<file path="src/rtl/rr_pkg.sv">
// Shared types and helpers for the round-robin grant controller.
package rr_pkg;

    // Default requester count used when the top is instantiated without overrides.
    localparam int RR_N_DEFAULT = 4;

    // Widest one-hot vector onehot_to_idx can encode.
    localparam int RR_IDX_MAX_W = 32;

    typedef enum logic [0:0] {
        RR_IDLE,
        RR_GRANT
    } rr_state_t;

    // Binary index of the set bit in a one-hot vector. The set-bit indices are
    // OR-ed together, so an all-zero input gives index 0.
    function automatic int unsigned onehot_to_idx(input logic [RR_IDX_MAX_W-1:0] oh);
        int unsigned idx;
        idx = 0;
        for (int i = 0; i < RR_IDX_MAX_W; i++) begin
            if (oh[i]) begin
                idx = idx | unsigned'(i);
            end
        end
        return idx;
    endfunction

endpackage

</file>
<file path="src/rtl/rr_masked_pick.sv">
// Combinational round-robin pick: thermometer mask above the last winner,
// lowest set bit of the masked requests, or of all requests on wrap-around.
// Supports N up to rr_pkg::RR_IDX_MAX_W requesters.
module rr_masked_pick
    import rr_pkg::*;
#(
    parameter int N    = RR_N_DEFAULT,
    parameter int ID_W = $clog2(N)
) (
    input  logic [N-1:0]    req,
    input  logic [ID_W-1:0] ptr,
    output logic [ID_W-1:0] winner,
    output logic            any_req
);

    logic [N-1:0]            mask;
    logic [N-1:0]            masked;
    logic [N-1:0]            masked_low;
    logic [N-1:0]            req_low;
    logic [N-1:0]            choose;
    logic [RR_IDX_MAX_W-1:0] choose_wide;

    // Build the mask, isolate the lowest set bits and encode the winner.
    always_comb begin
        mask = '0;
        for (int i = 0; i < N; i++) begin
            if (i > int'(ptr)) begin
                mask[i] = 1'b1;
            end
        end
        masked      = req & mask;
        // x & -x keeps only the lowest set bit of x.
        masked_low  = masked & (~masked + N'(1));
        req_low     = req & (~req + N'(1));
        choose      = (|masked) ? masked_low : req_low;
        choose_wide = '0;
        choose_wide[N-1:0] = choose;
        winner      = ID_W'(onehot_to_idx(choose_wide));
        any_req     = |req;
    end

endmodule

</file>
<file path="src/rtl/rr_grant_ctrl.sv">
// Round-robin grant controller: picks a winner among N requesters, registers
// a one-hot grant and holds it until the owner pulses done or drops its request.
// Optional hold-timeout feature: define RR_HOLD_TIMEOUT_EN to force a release
// after HOLD_MAX grant cycles and pulse timeout; without it timeout is tied to 0.
module rr_grant_ctrl
    import rr_pkg::*;
#(
    parameter int N        = RR_N_DEFAULT,
    parameter int HOLD_MAX = 16,
    parameter int ID_W     = $clog2(N)
) (
    input  logic            clk,
    input  logic            rst,
    input  logic [N-1:0]    req,
    input  logic            done,
    output logic [N-1:0]    grant,
    output logic            grant_valid,
    output logic [ID_W-1:0] grant_id,
    output logic            timeout
);

    if (N < 2) begin : g_bad_n
        $error("rr_grant_ctrl: N must be at least 2");
    end
    if (HOLD_MAX < 2) begin : g_bad_hold
        $error("rr_grant_ctrl: HOLD_MAX must be at least 2");
    end

    rr_state_t       state;
    logic [ID_W-1:0] ptr;
    logic [ID_W-1:0] winner;
    logic            any_req;
    logic            release_now;
    logic            force_rel;

    rr_masked_pick #(
        .N    (N),
        .ID_W (ID_W)
    ) u_pick (
        .req     (req),
        .ptr     (ptr),
        .winner  (winner),
        .any_req (any_req)
    );

    // Natural release: owner done, or owner no longer requesting.
    assign release_now = done | ~req[grant_id];

`ifdef RR_HOLD_TIMEOUT_EN
    localparam int CNT_W = $clog2(HOLD_MAX);

    logic [CNT_W-1:0] hold_cnt;
    logic             timeout_q;

    // Forced release only when the limit is reached and the owner has not let go.
    assign force_rel = (state == RR_GRANT) && !release_now &&
                       (hold_cnt == CNT_W'(HOLD_MAX - 1));
    assign timeout   = timeout_q;

    // Count grant cycles; anything other than an ongoing hold clears the count.
    always_ff @(posedge clk) begin
        if (!rst) begin
            hold_cnt  <= '0;
            timeout_q <= 1'b0;
        end else begin
            timeout_q <= force_rel;
            if ((state == RR_GRANT) && !release_now && !force_rel) begin
                hold_cnt <= hold_cnt + CNT_W'(1);
            end else begin
                hold_cnt <= '0;
            end
        end
    end
`else
    assign force_rel = 1'b0;
    assign timeout   = 1'b0;
`endif

    // Grant FSM: issue a registered one-hot grant from IDLE, hold it in GRANT.
    always_ff @(posedge clk) begin
        if (!rst) begin
            state       <= RR_IDLE;
            grant       <= '0;
            grant_valid <= 1'b0;
            grant_id    <= '0;
            ptr         <= ID_W'(N - 1);
        end else begin
            case (state)
                RR_IDLE: begin
                    if (any_req) begin
                        grant       <= {{(N-1){1'b0}}, 1'b1} << winner;
                        grant_valid <= 1'b1;
                        grant_id    <= winner;
                        ptr         <= winner;
                        state       <= RR_GRANT;
                    end
                end
                RR_GRANT: begin
                    if (release_now || force_rel) begin
                        grant       <= '0;
                        grant_valid <= 1'b0;
                        grant_id    <= '0;
                        state       <= RR_IDLE;
                    end
                end
                default: begin
                    state <= RR_IDLE;
                end
            endcase
        end
    end

endmodule

</file>
<file path="config.mk">
export PLATFORM = ihp-sg13g2
export DESIGN_NAME = rr_grant_ctrl
export DESIGN_NICKNAME = d
export VERILOG_FILES = /design/src/rtl/rr_pkg.sv /design/src/rtl/rr_masked_pick.sv /design/src/rtl/rr_grant_ctrl.sv
export SDC_FILE = /design/constraint.sdc
export NUM_CORES = 1
export LEC_CHECK = 0
export ABC_AREA = 0
export BUFFER_PORTS_ARGS = -buffer_cell sg13g2_buf_1
export CORE_AREA = 18 18 81 84
export DETAILED_ROUTE_END_ITERATION = 7
export DIE_AREA = 0 0 99 102
export PLACE_DENSITY = 0.52
export SETUP_SLACK_MARGIN = 0.5
export SLEW_MARGIN = 0
export SYNTH_ARGS = -nofsm -noshare
export SYNTH_HDL_FRONTEND = slang
export SYNTH_SLANG_ARGS = --single-unit
</file>
<file path="constraint.sdc">
create_clock -name clk -period 1.5 [get_ports clk]
set_input_delay 0 -clock clk [delete_from_list [all_inputs] [get_ports clk]]
set_output_delay 0 -clock clk [all_outputs]
set_load 0.005 [all_outputs]
</file>
==> results.cfg <==
[logic_synthesis]
synth_comb_area_leader = simple AND/OR/NAND/NOR gates
yosys.area_share.simple_pct = 23.43
avgSynthCellArea_um2 = 15.97
synth_top_cell_by_area = dfrbpq_1
postSynthCellCount = 65
synth-compound-area-share_pct = 20.97
synthTopCellsByArea = dfrbpq_1, o21ai_1, a21o_1
synthXorXnorAreaFrac_pct = 0
yosysTopAreaCellShare_pct = 47.21
ys.warnings.count = 1
yosysMostFrequentCell = dfrbpq_1
synth_mux_area_share_pct = 3.672
netlist_area_um2 = 1038
ys_seq_area_share_pct = 47.21
yosysUniqueCellTypes = 22
ys_ff_latch = 10
synth_top_flop_cell = dfrbpq_1
netlist_top_cells_count = dfrbpq_1, o21ai_1, nand2_1, nand2b_1, nor2_1

[detailed_routing]
vias_per_cell = 5.277
drt-pass1-iter-count = 3
wl_per_cell_um = 22.36
drtIter0Drc = 42
drc_errors = 0
via_count = 496
drt_wl_total_mm = 2.102
ant_nets = 0

[placed_design]
place_ws_ns = 0.4165
place_congestion = 0.4538
placedCellCount = 87
numPortBuffers = 13
dpl.hpwl_mm = 1.605

[clock_network]
cts_buffers = 3
cts_tree = done
clk_pin_slew_ns = 0.06
ctsLongestPathBuffers = 2
cts_root_buf = buf_2
clkLatencyLatePin_ns = 0.16
htree_levels = 1
cts_sinks = 10

[power]
p_leak_nw = 170.6
power_uw = 588.3
power_density_nw_per_um2 = 461.9
peakVddDrop_mv = 3.129

[finish]
stdcell_count = 94
syn_to_final_growth_pct = 22.73
fin_util_pct = 31.76
n_antenna_cell = 0
multi_input_area_um2 = 508.0
fillCellCount = 289
drive_above_1_share_pct = 11.70
nets = 103
ff_latch_area_um2 = 493.5

[worst_setup_path]
required_ns = 1.54
cp-end-kind = flop
critPathArrivalTime_ns = 1.04
reg2reg_slack_ns = 0.50
critPathKind = reg -> reg
startpoint_type = flop
cp_max_fo = 7

[global_routing]
antenna_found_initial = 0
grt.overflow.total = 0
grt_first_pass_wirelength_mm = 3.348
grt_max_degree = 9
grt_util_all_layers_pct = 2.941
grt_pass1_vias = 522

[sta]
final-hold-violation-count = 0
period_share_pct = 66.62
fin_crit_ns = 0.9993
fin_setup_tns_ns = 0
clock_skew_ns = 0.001986
slew-limit-headroom_pct = 91.59
rsz0062_at_grt = yes
max_freq_mhz = 1001
tightest_slew_ns = 0.2109
setup_ws_ns = 0.5007
drv_fanout = 0
drv_slew = 0
setup_viol = 0

[job]
cap_violations = 0

[floorplanning]
die_y_um = 102
ios = 15
die_w_um = 99
die-area_um2 = 10100
core_um2 = 4010
initial_core_util_pct = 25.88
rows = 17
taps = 0

[run_status]
status = finished clean

[hold_path]
min-delay-path-class = in -> reg
## final timing paths
check	startpoint	to	cells after the start
worst max-delay path	grant_id[0]	grant[0]	5
worst min-delay path	rst	state	3
worst max register to register	grant_id[0]	grant[0]	5
worst min register to register	grant[3]	grant[3]	2
## layout by cell type, fill, tap and decap left out, types with 4 or more instances in the layout
cell       n
a21o_1     4
a21oi_1    4
buf_1     17
dfrbpq_1   8
nand2_1    5
nand2b_1   4
nor2_1     5
o21ai_1    6
or2_1      4
tiehi     10
## metrics by stage
stage | instance area, um2 | hold slack (ns)
6_report | 1274 | 0.02473
5_1_grt | 1274 | 0.02668
4_1_cts | 1237 | 0.02199
3_5_place_dp | 1198 | 0.1882
3_3_place_gp | 1198 | 0.1950
2_1_floorplan | 1103 | 0.08713
## layout make-up
class / instances / area share, %
Multi-Input combinational cell: 48 / 39.89
Timing Repair Buffer: 18 / 10.83
Tie cell: 11 / 6.268
Sequential cell: 10 / 38.75
Inverter: 4 / 2.137
Clock buffer: 3 / 2.137
## per-layer routing
layer | track usage (%) | wire, um
Metal5 | 0 | 0
Metal4 | 0 | 0
Metal3 | 4.274 | 877
Metal2 | 7.851 | 1225
## registers in the layout, indices dropped and copies added, names as in the netlist
name         count
grant            4
grant_valid      1
ptr              2
grant_id         2
state            1
## report_power, final
group	switching, mW	internal (mW)
Sequential	0.0104	0.386
Combinational	0.0508	0.0472
Clock	0.0540	0.0398
## logic make-up after synthesis
| kind of cell | Yosys count |
|---|---|
| other cells | 2 |
| simple gates | 27 |
| flops | 10 |
| mux | 1 |
| compound gates | 20 |
| buf+inv | 5 |
## critical path, cell delays in order, from the launching register on
cell and delay (ns):
dfrbpq_2 0.20, mux4_1 0.20, nand3b_1 0.14, a21oi_2 0.17, and2_1 0.12, a21o_1 0.06
## what timing repair did
item                       4_1_cts  5_1_grt
gates resized for setup          2        4
setup endpoints to repair        3        8
pin swaps                        1        5
hold endpoints to repair         0        0
setup buffers                    1        3
hold buffers                     0        0
Note: power is estimated with default switching activity, not from simulation.
